`src/rtl/lock_pkg.sv`:
```
// Shared types and width helpers for the serial code lock.
// Contents:
//   state_t   - lock FSM state encoding
//   cnt_width - bits needed to hold a count of 0..n, never less than 1
//   DEF_*     - default parameter values and the widths derived from them
package lock_pkg;

    typedef enum logic [2:0] {
        IDLE     = 3'd0,
        COLLECT  = 3'd1,
        UNLOCKED = 3'd2,
        FAIL     = 3'd3,
        LOCKOUT  = 3'd4
    } state_t;

    function automatic int cnt_width(input int n);
        return (n < 1) ? 1 : $clog2(n + 1);
    endfunction

    function automatic int max2(input int a, input int b);
        return (a > b) ? a : b;
    endfunction

    localparam int DEF_CODE_LEN       = 4;
    localparam int DEF_MAX_FAILS      = 3;
    localparam int DEF_LOCKOUT_CYCLES = 16;
    localparam int DEF_TIMEOUT_CYCLES = 8;

    localparam int DEF_BIT_CNT_W  = cnt_width(DEF_CODE_LEN);
    localparam int DEF_FAIL_CNT_W = $clog2(DEF_MAX_FAILS + 1);
    localparam int DEF_TIMER_W    = cnt_width(max2(DEF_LOCKOUT_CYCLES, DEF_TIMEOUT_CYCLES));

endpackage

```
`src/rtl/lock_timer.sv`:
```
// Shared up-counter used for both the inter-bit timeout and the lockout
// duration. The two uses never overlap, so one counter serves both.
// Ports:
//   clk, rstn - clock, asynchronous active-low reset
//   clr       - synchronous clear to 0 (wins over inc)
//   inc       - count up by one
//   tc        - terminal count to compare against
//   at_tc     - high while the count equals tc
module lock_timer #(
    parameter int W = 4
) (
    input  logic         clk,
    input  logic         rstn,
    input  logic         clr,
    input  logic         inc,
    input  logic [W-1:0] tc,
    output logic         at_tc
);

    logic [W-1:0] cnt_q, cnt_d;

    always_comb begin
        cnt_d = cnt_q;
        if (clr)
            cnt_d = '0;
        else if (inc)
            cnt_d = cnt_q + 1'b1;
    end

    always_ff @(posedge clk or negedge rstn) begin
        if (!rstn)
            cnt_q <= '0;
        else
            cnt_q <= cnt_d;
    end

    assign at_tc = (cnt_q == tc);

endmodule

```
`src/rtl/serial_code_lock.sv`:
```
// Serial unlock checker. Collects a full CODE_LEN-bit code (MSB first) before
// giving any verdict, compares it against code_i, counts consecutive failures,
// enforces a timed lockout after MAX_FAILS failures and aborts stalled entries.
// Ports:
//   clk, rstn    - clock, asynchronous active-low reset
//   ser_val      - one serial bit accepted per cycle when high
//   ser_data     - serial bit value
//   code_i       - expected code, sampled on the final-bit edge
//   output_val   - verdict valid (UNLOCKED, FAIL, LOCKOUT)
//   output_data  - 1 = unlocked
//   locked_out   - high while in lockout
//   fail_cnt     - consecutive-failure count
module serial_code_lock
    import lock_pkg::*;
#(
    parameter int CODE_LEN       = DEF_CODE_LEN,
    parameter int MAX_FAILS      = DEF_MAX_FAILS,
    parameter int LOCKOUT_CYCLES = DEF_LOCKOUT_CYCLES,
    parameter int TIMEOUT_CYCLES = DEF_TIMEOUT_CYCLES
) (
    input  logic                           clk,
    input  logic                           rstn,
    input  logic                           ser_val,
    input  logic                           ser_data,
    input  logic [CODE_LEN-1:0]            code_i,
    output logic                           output_val,
    output logic                           output_data,
    output logic                           locked_out,
    output logic [$clog2(MAX_FAILS+1)-1:0] fail_cnt
);

    localparam int  BW = cnt_width(CODE_LEN);
    localparam int  FW = $clog2(MAX_FAILS + 1);
    localparam int  TW = cnt_width(max2(LOCKOUT_CYCLES, TIMEOUT_CYCLES));
    localparam int  SW = CODE_LEN - 1;  // the final bit comes straight from ser_data
    localparam bit  TIMEOUT_EN = (TIMEOUT_CYCLES > 0);

    localparam logic [BW-1:0] LAST_BIT   = BW'(CODE_LEN - 1);
    localparam logic [FW-1:0] FAIL_MAX   = FW'(MAX_FAILS);
    localparam logic [FW-1:0] FAIL_LAST  = FW'(MAX_FAILS - 1);
    localparam logic [TW-1:0] TC_LOCKOUT = TW'(LOCKOUT_CYCLES - 1);
    localparam logic [TW-1:0] TC_TIMEOUT = TIMEOUT_EN ? TW'(TIMEOUT_CYCLES - 1) : '0;

    state_t         state_q, state_d;
    logic [SW-1:0]  shreg_q, shreg_d;
    logic [BW-1:0]  bit_cnt_q, bit_cnt_d;
    logic [FW-1:0]  fail_cnt_q, fail_cnt_d;
    logic           attempt_fail;

    logic           tmr_clr, tmr_inc, tmr_at_tc;
    logic [TW-1:0]  tmr_tc;

    // Timer terminal count is TC-1 so the transition fires on the TC-th cycle.
    assign tmr_tc = (state_q == LOCKOUT) ? TC_LOCKOUT : TC_TIMEOUT;

    // Clear on every state change, outside the two timed states, and on each
    // accepted bit (an arriving bit always beats an expiring timeout).
    assign tmr_clr = (state_d != state_q)
                  || ((state_q != COLLECT) && (state_q != LOCKOUT))
                  || ((state_q == COLLECT) && ser_val);
    assign tmr_inc = (state_q == LOCKOUT)
                  || ((state_q == COLLECT) && !ser_val && TIMEOUT_EN);

    lock_timer #(.W(TW)) u_timer (
        .clk   (clk),
        .rstn  (rstn),
        .clr   (tmr_clr),
        .inc   (tmr_inc),
        .tc    (tmr_tc),
        .at_tc (tmr_at_tc)
    );

    always_comb begin
        state_d      = state_q;
        shreg_d      = shreg_q;
        bit_cnt_d    = bit_cnt_q;
        fail_cnt_d   = fail_cnt_q;
        attempt_fail = 1'b0;

        case (state_q)
            IDLE: begin
                if (ser_val) begin
                    shreg_d    = '0;
                    shreg_d[0] = ser_data;
                    bit_cnt_d  = BW'(1);
                    state_d    = COLLECT;
                end
            end
            COLLECT: begin
                if (ser_val) begin
                    shreg_d    = shreg_q << 1;
                    shreg_d[0] = ser_data;
                    bit_cnt_d  = bit_cnt_q + 1'b1;
                    if (bit_cnt_q == LAST_BIT) begin
                        bit_cnt_d = '0;
                        if ({shreg_q, ser_data} == code_i) begin
                            fail_cnt_d = '0;
                            state_d    = UNLOCKED;
                        end else begin
                            attempt_fail = 1'b1;
                        end
                    end
                end else if (TIMEOUT_EN && tmr_at_tc) begin
                    attempt_fail = 1'b1;
                end
            end
            UNLOCKED, FAIL: begin
                if (ser_val) state_d = IDLE;
            end
            LOCKOUT: begin
                if (tmr_at_tc) begin
                    fail_cnt_d = '0;
                    state_d    = IDLE;
                end
            end
            default: state_d = IDLE;
        endcase

        // Mismatch and timeout share one failure path; the count saturates
        // at MAX_FAILS because reaching it always enters lockout.
        if (attempt_fail) begin
            bit_cnt_d = '0;
            if (fail_cnt_q >= FAIL_LAST) begin
                fail_cnt_d = FAIL_MAX;
                state_d    = LOCKOUT;
            end else begin
                fail_cnt_d = fail_cnt_q + 1'b1;
                state_d    = FAIL;
            end
        end
    end

    always_ff @(posedge clk or negedge rstn) begin
        if (!rstn) begin
            state_q    <= IDLE;
            shreg_q    <= '0;
            bit_cnt_q  <= '0;
            fail_cnt_q <= '0;
        end else begin
            state_q    <= state_d;
            shreg_q    <= shreg_d;
            bit_cnt_q  <= bit_cnt_d;
            fail_cnt_q <= fail_cnt_d;
        end
    end

    // Moore outputs decoded from the registered state.
    always_comb begin
        output_val  = 1'b0;
        output_data = 1'b0;
        locked_out  = 1'b0;
        case (state_q)
            UNLOCKED: begin
                output_val  = 1'b1;
                output_data = 1'b1;
            end
            FAIL:    output_val = 1'b1;
            LOCKOUT: begin
                output_val = 1'b1;
                locked_out = 1'b1;
            end
            default: ;
        endcase
    end

    assign fail_cnt = fail_cnt_q;

endmodule

```
`config.mk`:
```
export PLATFORM = ihp-sg13g2
export DESIGN_NAME = serial_code_lock
export DESIGN_NICKNAME = d
export VERILOG_FILES = /design/src/rtl/lock_pkg.sv /design/src/rtl/lock_timer.sv /design/src/rtl/serial_code_lock.sv
export SDC_FILE = /design/constraint.sdc
export NUM_CORES = 1
export LEC_CHECK = 0
export BUFFER_PORTS_ARGS = -buffer_cell sg13g2_buf_2
export CAP_MARGIN = 20
export CORE_AREA = 20 20 83 86
export CTS_BUF_LIST = sg13g2_buf_16
export CTS_CLUSTER_SIZE = 5
export DETAILED_ROUTE_END_ITERATION = 8
export DIE_AREA = 0 0 103 106
export SLEW_MARGIN = 25
export SYNTH_ARGS = -nofsm -noshare
export SYNTH_HDL_FRONTEND = slang
export SYNTH_SLANG_ARGS = --single-unit
```
`constraint.sdc`:
```
create_clock -name clk -period 1.28 [get_ports clk]
set_clock_uncertainty 0.1 [all_clocks]
set_input_delay 0.256 -clock clk [delete_from_list [all_inputs] [get_ports clk]]
set_output_delay 0.256 -clock clk [all_outputs]
set_load 0.02 [all_outputs]
```
==> impl_metrics.env, run 1 <==
export IMPL_clk_pin_slew_ns=0.02
export IMPL_ys_ff_latch=16
export IMPL_p_leak_nw=120
export IMPL_hold_path_endpoint="bit_cnt_q[2]$_DFFE_PN0P_"
export IMPL_syn_to_final_growth_pct=25.9
export IMPL_route_detailed_drc=0
export IMPL_tapcell_inserted=0
export IMPL_fin_crit_ns=1.19
export IMPL_cts_hold_buffers=0
export IMPL_rsz0062_at_grt="no"
export IMPL_vdd_drop_max_uv=8080
export IMPL_min_path_type="reg -> reg"
export IMPL_syn_inst=103
export IMPL_wirelength_um=3120
export IMPL_startpoint_type="flop"
export IMPL_antenna_left=0
export IMPL_cp_arrival_ns=1.08
export IMPL_synth_distinct_cells=23
export IMPL_gp_congestion=0.473
export IMPL_synth_top_cell_area_share=0.484
export IMPL_setup_violations=0
export IMPL_synth_comb_area_leader="simple AND/OR/NAND/NOR gates"
export IMPL_worstSkewPairLatency_ns=0.13
export IMPL_synthMuxAreaShare=0.0123
export IMPL_seq_area_frac_synth=0.484
export IMPL_die_width_um=103
export IMPL_synthSimpleGateAreaFrac=0.307
export IMPL_r2r_start="state_q[1]$_DFF_PN0_"
export IMPL_wl_metal4_um=108
export IMPL_post_synth_main_area_contributors="dfrbpq_1 48%, nor2_1 7.2%, o21ai_1 5.0%, xnor2_1 4.5%, nor3_1 3.9%"
export IMPL_die_height_um=106
export IMPL_coreArea_mm2=0.00377
export IMPL_max_cap_viol_count=0
export IMPL_critical_path_class="reg -> reg"
export IMPL_via_count=818
export IMPL_grt_pass1_vias=811
export IMPL_r2r_setup_slack_ns=0.09
export IMPL_antenna_found_initial=0
export IMPL_wl_metal3_um=1160
export IMPL_grt_pass1_wl_um=5020
export IMPL_fanout_violations=0
export IMPL_initial_core_util=0.429
export IMPL_fill_cells=219
export IMPL_grt_max_degree=9
export IMPL_yosysWarnings=1
export IMPL_fmax_ghz=0.843
export IMPL_dp_hpwl_um=2480
export IMPL_synthXorXnorAreaFrac=0.0717
export IMPL_nNetsFinal=141
export IMPL_grt_usage=0.0437
export IMPL_num_rows=16
export IMPL_min_period_over_period=0.927
export IMPL_cts_root_buf="buf_16"
export IMPL_cts_made_buffers=5
export IMPL_fin_setup_tns_ns=0
export IMPL_clockBufferDepth=2
export IMPL_tightest_slew_ns=0.227
export IMPL_cts_tree="done"
export IMPL_drtIter0Drc=83
export IMPL_port_buffers=12
export IMPL_worstHoldPathCells=2
export IMPL_metal2Wirelength_um=1850
export IMPL_h_tree_depth=2
export IMPL_synthesis_area_mm2=0.00162
export IMPL_syn_area_per_cell_um2=15.7
export IMPL_outcome="finished, final reports clean"
export IMPL_cts_sinks=16
export IMPL_synth_compound_area_share=0.103
export IMPL_vias_per_cell=6.24
export IMPL_yosysTopAreaCell="dfrbpq_1"
export IMPL_required_ns=1.17
export IMPL_drv_slew=0
export IMPL_p_total_mw=2.19
export IMPL_reg2reg_depth=5
export IMPL_gr_total_overflow=0
export IMPL_crit_fanout=6
export IMPL_pwr_density_cell_mw_per_mm2=1070
export IMPL_post_drt_wl_per_cell_um=23.8
export IMPL_drive_above_1_share=0.160
export IMPL_cp_end_kind="flop"
export IMPL_n_antenna_cell=0
export IMPL_first_pass_iters=4
export IMPL_routed_top_layer="Metal4"
export IMPL_worstReg2RegEnd="fail_cnt[1]$_DFFE_PN0P_"
export IMPL_die_area_mm2=0.0109
export IMPL_holdCritStartpoint="bit_cnt_q[2]$_DFFE_PN0P_"
export IMPL_slew_headroom=0.910
export IMPL_crit_start="state_q[1]$_DFF_PN0_"
export IMPL_synth_fp_nets=111
export IMPL_hold_viol_final=0
export IMPL_io_pins=13
==> cells by family (layout without fill, tap and decap cells) <==
group                     after synthesis  count (layout)
AOI/OAI and AO/OA                      16              16
and+or+nand+nor                        56              56
buffers and inverters                   6              34
xor gates and xnor gates                8               8
muxes                                   1               1
DFF                                    16              16
==> Yosys cell counts <==
| library cell | count |
|---|---|
| a22oi_1 | 3 |
| nand2_1 | 8 |
| or3_1 | 2 |
| nor2_1 | 16 |
| and3_1 | 2 |
| o21ai_1 | 9 |
| inv_1 | 5 |
| and2_1 | 3 |
| a21oi_1 | 1 |
| nand2b_1 | 3 |
| a221oi_1 | 3 |
| nand4_1 | 5 |
| mux2_2 | 1 |
| xor2_1 | 3 |
| dfrbpq_1 | 16 |
| buf_2 | 1 |
| nor2b_1 | 2 |
| or2_1 | 3 |
| xnor2_1 | 5 |
| nor3_2 | 1 |
| nor3_1 | 7 |
| nand3_1 | 3 |
| nor4_1 | 1 |
==> worst max-delay path, stage by stage, from the launching register on <==
cell,delay [ns]
dfrbpq_1,0.22
nand2b_1,0.16
or3_1,0.17
and3_1,0.12
o21ai_1,0.17
nand4_1,0.11
==> layout make-up <==
class | instances | area [um2] | share of cell area
timing repair buffer | 24 | 198 | 0.0970
multi-input combinational | 81 | 804 | 0.394
sequential | 16 | 784 | 0.384
inverter | 5 | 27.2 | 0.0133
clock buffer | 5 | 227 | 0.111
==> repair_timing <==
item,4_1_cts,5_1_grt
resized for setup,0,1
setup buffers,0,1
endpoints found under the setup margin,0,5
==> report_power, final <==
group          switching, mW  internal, mW
clock                  0.170         0.567
sequential             0.111         0.885
combinational          0.253         0.200
total                  0.534          1.65
==> registers in the layout, summed over array words and instances, names as in the netlist <==
register and flops:
bit_cnt_q 3, fail_cnt 2, shreg_q 3, state_q 3, u_timer.cnt_q 5
==> metrics by stage <==
step,worst slack (ns),util,std cells,cell area [um2],hold WS (ns)
after global routing,0.00548,0.540,131,2040,0.221
after detailed placement,0.0949,0.477,125,1800,0.199
final,0.0933,0.540,131,2040,0.198
after floorplan,0.163,-,103,1620,0.165
after CTS,0.0856,0.537,130,2030,0.204
after global placement,0.103,0.477,125,1800,0.182
==> cells in the final DEF, fill, tap and decap left out, types with 3 or more instances in the layout <==
cell type	instances
and2_1	3
buf_16	5
nor2_1	15
xnor2_1	5
buf_1	11
inv_1	5
a22oi_1	3
nand3_1	3
xor2_1	3
or2_1	3
dfrbpq_1	16
nand4_1	5
buf_2	13
nand2b_1	3
a221oi_1	3
nor3_1	7
o21ai_1	9
nand2_1	8
==> worst max path at each step <==
stage                                     to  slack [ns]  cells past startpoint
global placement    bit_cnt_q[0]$_DFFE_PN0P_        0.10                      6
global route         fail_cnt[1]$_DFFE_PN0P_       0.005                      5
CTS                               output_val        0.09                      4
finish               fail_cnt[1]$_DFFE_PN0P_        0.09                      5
floorplan           bit_cnt_q[0]$_DFFE_PN0P_        0.16                      5
detailed placement   fail_cnt[1]$_DFFE_PN0P_        0.09                      6
==> metal layers <==
| layer | vias up | GRT usage |
|---|---|---|
| Metal1 | 432 | - |
| Metal2 | 366 | 0.125 |
| Metal3 | 20 | 0.0599 |
| Metal4 | 0 | 0 |
| Metal5 | - | 0 |
Power figures use the tool's default switching activity.
==> run 2, diff against run 1 <==
ABC_AREA = 1   (was not set)
==> run 2 against run 1 <==
Compared with the run above:
- global-route usage shrank 0.38 points
- first-iteration DRC count decreased by 60%
- largest cell class is now flip-flops and latches
- critical endpoint is now fail_cnt[0]$_DFFE_PN0P_
- sequential share of layout area down 0.11 points
- sequential power fell by 2%
- synthesized cell count is 1.9% lower
- highest routed layer unchanged
- combinational power increased by 21%
- worst hold slack lost 0.017 ns
- area after synthesis decreased by 2.5%
- die area did not move
==> impl_metrics.env, run 2 <==
export IMPL_drtIter0Drc=33
export IMPL_gp_congestion=0.496
export IMPL_clockBufferDepth=2
export IMPL_placed_cells=121
export IMPL_port_buffers=12
export IMPL_syn_area_per_cell_um2=15.6
export IMPL_h_tree_depth=2
export IMPL_pre_cts_slack_ns=-0.00848
export IMPL_drv_slew=0
export IMPL_seq_area_frac_synth=0.496
export IMPL_ys_flop_type="dfrbpq_1"
export IMPL_cts_hold_buffers=0
export IMPL_drive_above_1_share=0.326
export IMPL_worstReg2RegEnd="fail_cnt[0]$_DFFE_PN0P_"
export IMPL_crit_fanout=6
export IMPL_yosysWarnings=1
export IMPL_setup_violations=0
export IMPL_cts_made_buffers=5
export IMPL_cts_root_buf="buf_16"
export IMPL_n_antenna_cell=0
export IMPL_die_area_mm2=0.0109
export IMPL_fin_crit_ns=1.19
export IMPL_die_height_um=106
export IMPL_cp_end_kind="flop"
export IMPL_antenna_found_initial=0
export IMPL_seq_area_um2=789
export IMPL_ys_ff_latch=16
export IMPL_nNetsFinal=142
export IMPL_grt_max_degree=9
export IMPL_p_leak_nw=117
export IMPL_yosysTopAreaCell="dfrbpq_1"
export IMPL_num_rows=16
export IMPL_post_drt_wl_per_cell_um=20.7
export IMPL_reg2reg_depth=8
export IMPL_cts_tree="done"
export IMPL_min_path_type="reg -> reg"
export IMPL_grt_pass1_wl_um=4510
export IMPL_worstSkewPairLatency_ns=0.13
export IMPL_grt_usage=0.0400
export IMPL_via_count=731
export IMPL_synth_fp_nets=109
export IMPL_setup_ws_ns=0.0877
export IMPL_post_synth_main_area_contributors="dfrbpq_1 50%, nand2_1 5.1%, xor2_1 4.6%, nand2_2 4.1%, nor2_1 4.1%"
export IMPL_r2r_start="state_q[1]$_DFF_PN0_"
export IMPL_vias_per_cell=5.54
export IMPL_vdd_drop_max_uv=8880
export IMPL_stdcell_count=132
export IMPL_initial_core_util=0.419
export IMPL_fill_cells=234
export IMPL_hold_viol_final=0
export IMPL_die_width_um=103
export IMPL_cts_sinks=16
export IMPL_pwr_density_cell_mw_per_mm2=1100
export IMPL_synthTopCellsByCount="16 x dfrbpq_1, 11 x inv_1, 11 x nand2_1"
export IMPL_startpoint_type="flop"
export IMPL_first_pass_iters=4
export IMPL_cp_arrival_ns=1.11
export IMPL_crit_start="state_q[1]$_DFF_PN0_"
export IMPL_layout_commonest_cell="buf_1"
export IMPL_crit_end="fail_cnt[0]$_DFFE_PN0P_"
export IMPL_top_register="u_timer.cnt_q"
export IMPL_multi_input_area_um2=740
export IMPL_critical_path_class="reg -> reg"
export IMPL_synth_top_cell_area_share=0.496
export IMPL_required_ns=1.20
export IMPL_grt_pass1_vias=765
export IMPL_min_period_over_period=0.932
export IMPL_r2r_setup_slack_ns=0.09
export IMPL_gr_total_overflow=0
export IMPL_tightest_slew_ns=0.244
export IMPL_dp_hpwl_um=2120
export IMPL_route_detailed_drc=0
export IMPL_antenna_left=0
export IMPL_most_common_layout_cells="14 x buf_1, 13 x dfrbpq_1, 12 x nand2_2, 12 x buf_2, 11 x inv_1"
export IMPL_tapcell_inserted=0
export IMPL_wirelength_um=2730
export IMPL_clk_pin_slew_ns=0.02
export IMPL_syn_to_final_growth_pct=30.3
export IMPL_max_cap_viol_count=0
export IMPL_synthesis_area_mm2=0.00158
export IMPL_io_pins=13
export IMPL_slew_headroom=0.903
export IMPL_coreArea_mm2=0.00377
export IMPL_fmax_ghz=0.839
export IMPL_synth_most_common_cell="dfrbpq_1"
export IMPL_largest_reg_flops=5
export IMPL_rsz0062_at_grt="yes"
export IMPL_fanout_violations=0
export IMPL_syn_inst=101
export IMPL_outcome="finished, final reports clean"
export IMPL_synth_distinct_cells=21
[run 2: cell types whose count changed after synthesis, moves of 3 or more]
cell      previous run  this run
a221oi_1             3         0
nand2_2              0         6
nand4_1              5         0
inv_1                5        11
and2_1               3         0
a21oi_1              1         4
nand2_1              8        11
inv_4                0         3
or2_1                3         0
nor2_1              16         9
xnor2_1              5         0
[run 2: where the power goes]
group	total, mW	switching [mW]	internal (mW)
Sequential	0.979	0.0896	0.890
Clock	0.749	0.182	0.567
Combinational	0.546	0.306	0.239
[run 2: how the worst min path moves through the flow]
| stage | slack, ns | cells after the start | endpoint | from |
|---|---|---|---|---|
| finish | 0.18 | 2 | bit_cnt_q[1]$_DFFE_PN0P_ | bit_cnt_q[1]$_DFFE_PN0P_ |
| CTS | 0.18 | 2 | bit_cnt_q[1]$_DFFE_PN0P_ | bit_cnt_q[1]$_DFFE_PN0P_ |
| global placement | 0.17 | 2 | bit_cnt_q[2]$_DFFE_PN0P_ | bit_cnt_q[2]$_DFFE_PN0P_ |
| detailed placement | 0.18 | 2 | bit_cnt_q[1]$_DFFE_PN0P_ | bit_cnt_q[1]$_DFFE_PN0P_ |
| global route | 0.20 | 1 | u_timer.cnt_q[0]$_DFF_PN0_ | rstn |
| floorplan | 0.16 | 2 | bit_cnt_q[2]$_DFFE_PN0P_ | bit_cnt_q[2]$_DFFE_PN0P_ |
[run 2: kinds of logic (layout without fill, tap and decap cells)]
family | count (synthesis) | count (layout) | share of synthesized area
XOR/XNOR | 5 | 5 | 0.0459
multiplexers | 2 | 2 | 0.0230
AO/OA/AOI/OAI | 15 | 15 | 0.0930
flip-flops | 16 | 16 | 0.496
buffers and inverters | 14 | 45 | 0.0586
AND/OR/NAND/NOR | 49 | 49 | 0.284
[run 2: stage by stage]
stage               setup TNS [ns]  cell area [um2]  utilization  power [mW]  hold WS [ns]
global placement                 0             1750        0.463        1.46         0.170
CTS                              0             1970        0.523        2.23         0.183
detailed placement        -0.00848             1750        0.463        1.47         0.177
floorplan                        0             1580            -        1.32         0.157
finish                           0             2060        0.546        2.27         0.181
global route               -0.0471             2060        0.546        2.38         0.200
[run 2: area by class of cell]
| class | count | area share |
|---|---|---|
| clock buffers | 5 | 0.110 |
| flip-flops and latches | 16 | 0.383 |
| multi-input cells | 71 | 0.359 |
| inverters | 14 | 0.0449 |
| repair buffers | 26 | 0.102 |
[run 2: critical path: stages (launching register included)]
cell	delay, ns
dfrbpq_2	0.21
buf_1	0.08
nor3_2	0.19
nand3_1	0.19
nor2_2	0.09
nor2b_2	0.07
nand2_2	0.06
nand2_2	0.05
nand2_2	0.03
[run 2: timing repair]
action                                  4_1_cts  5_1_grt
setup buffers                                 0        6
endpoints found under the setup margin        0       10
gates resized for setup                       0       11
[run 2: metal layers]
metal   up-vias  GRT usage  routed length (um)
Metal4        0          0                   8
Metal2      321      0.105                1500
Metal3        4     0.0612                1230
Metal1      406          -                   -
Metal5        -          0                   0
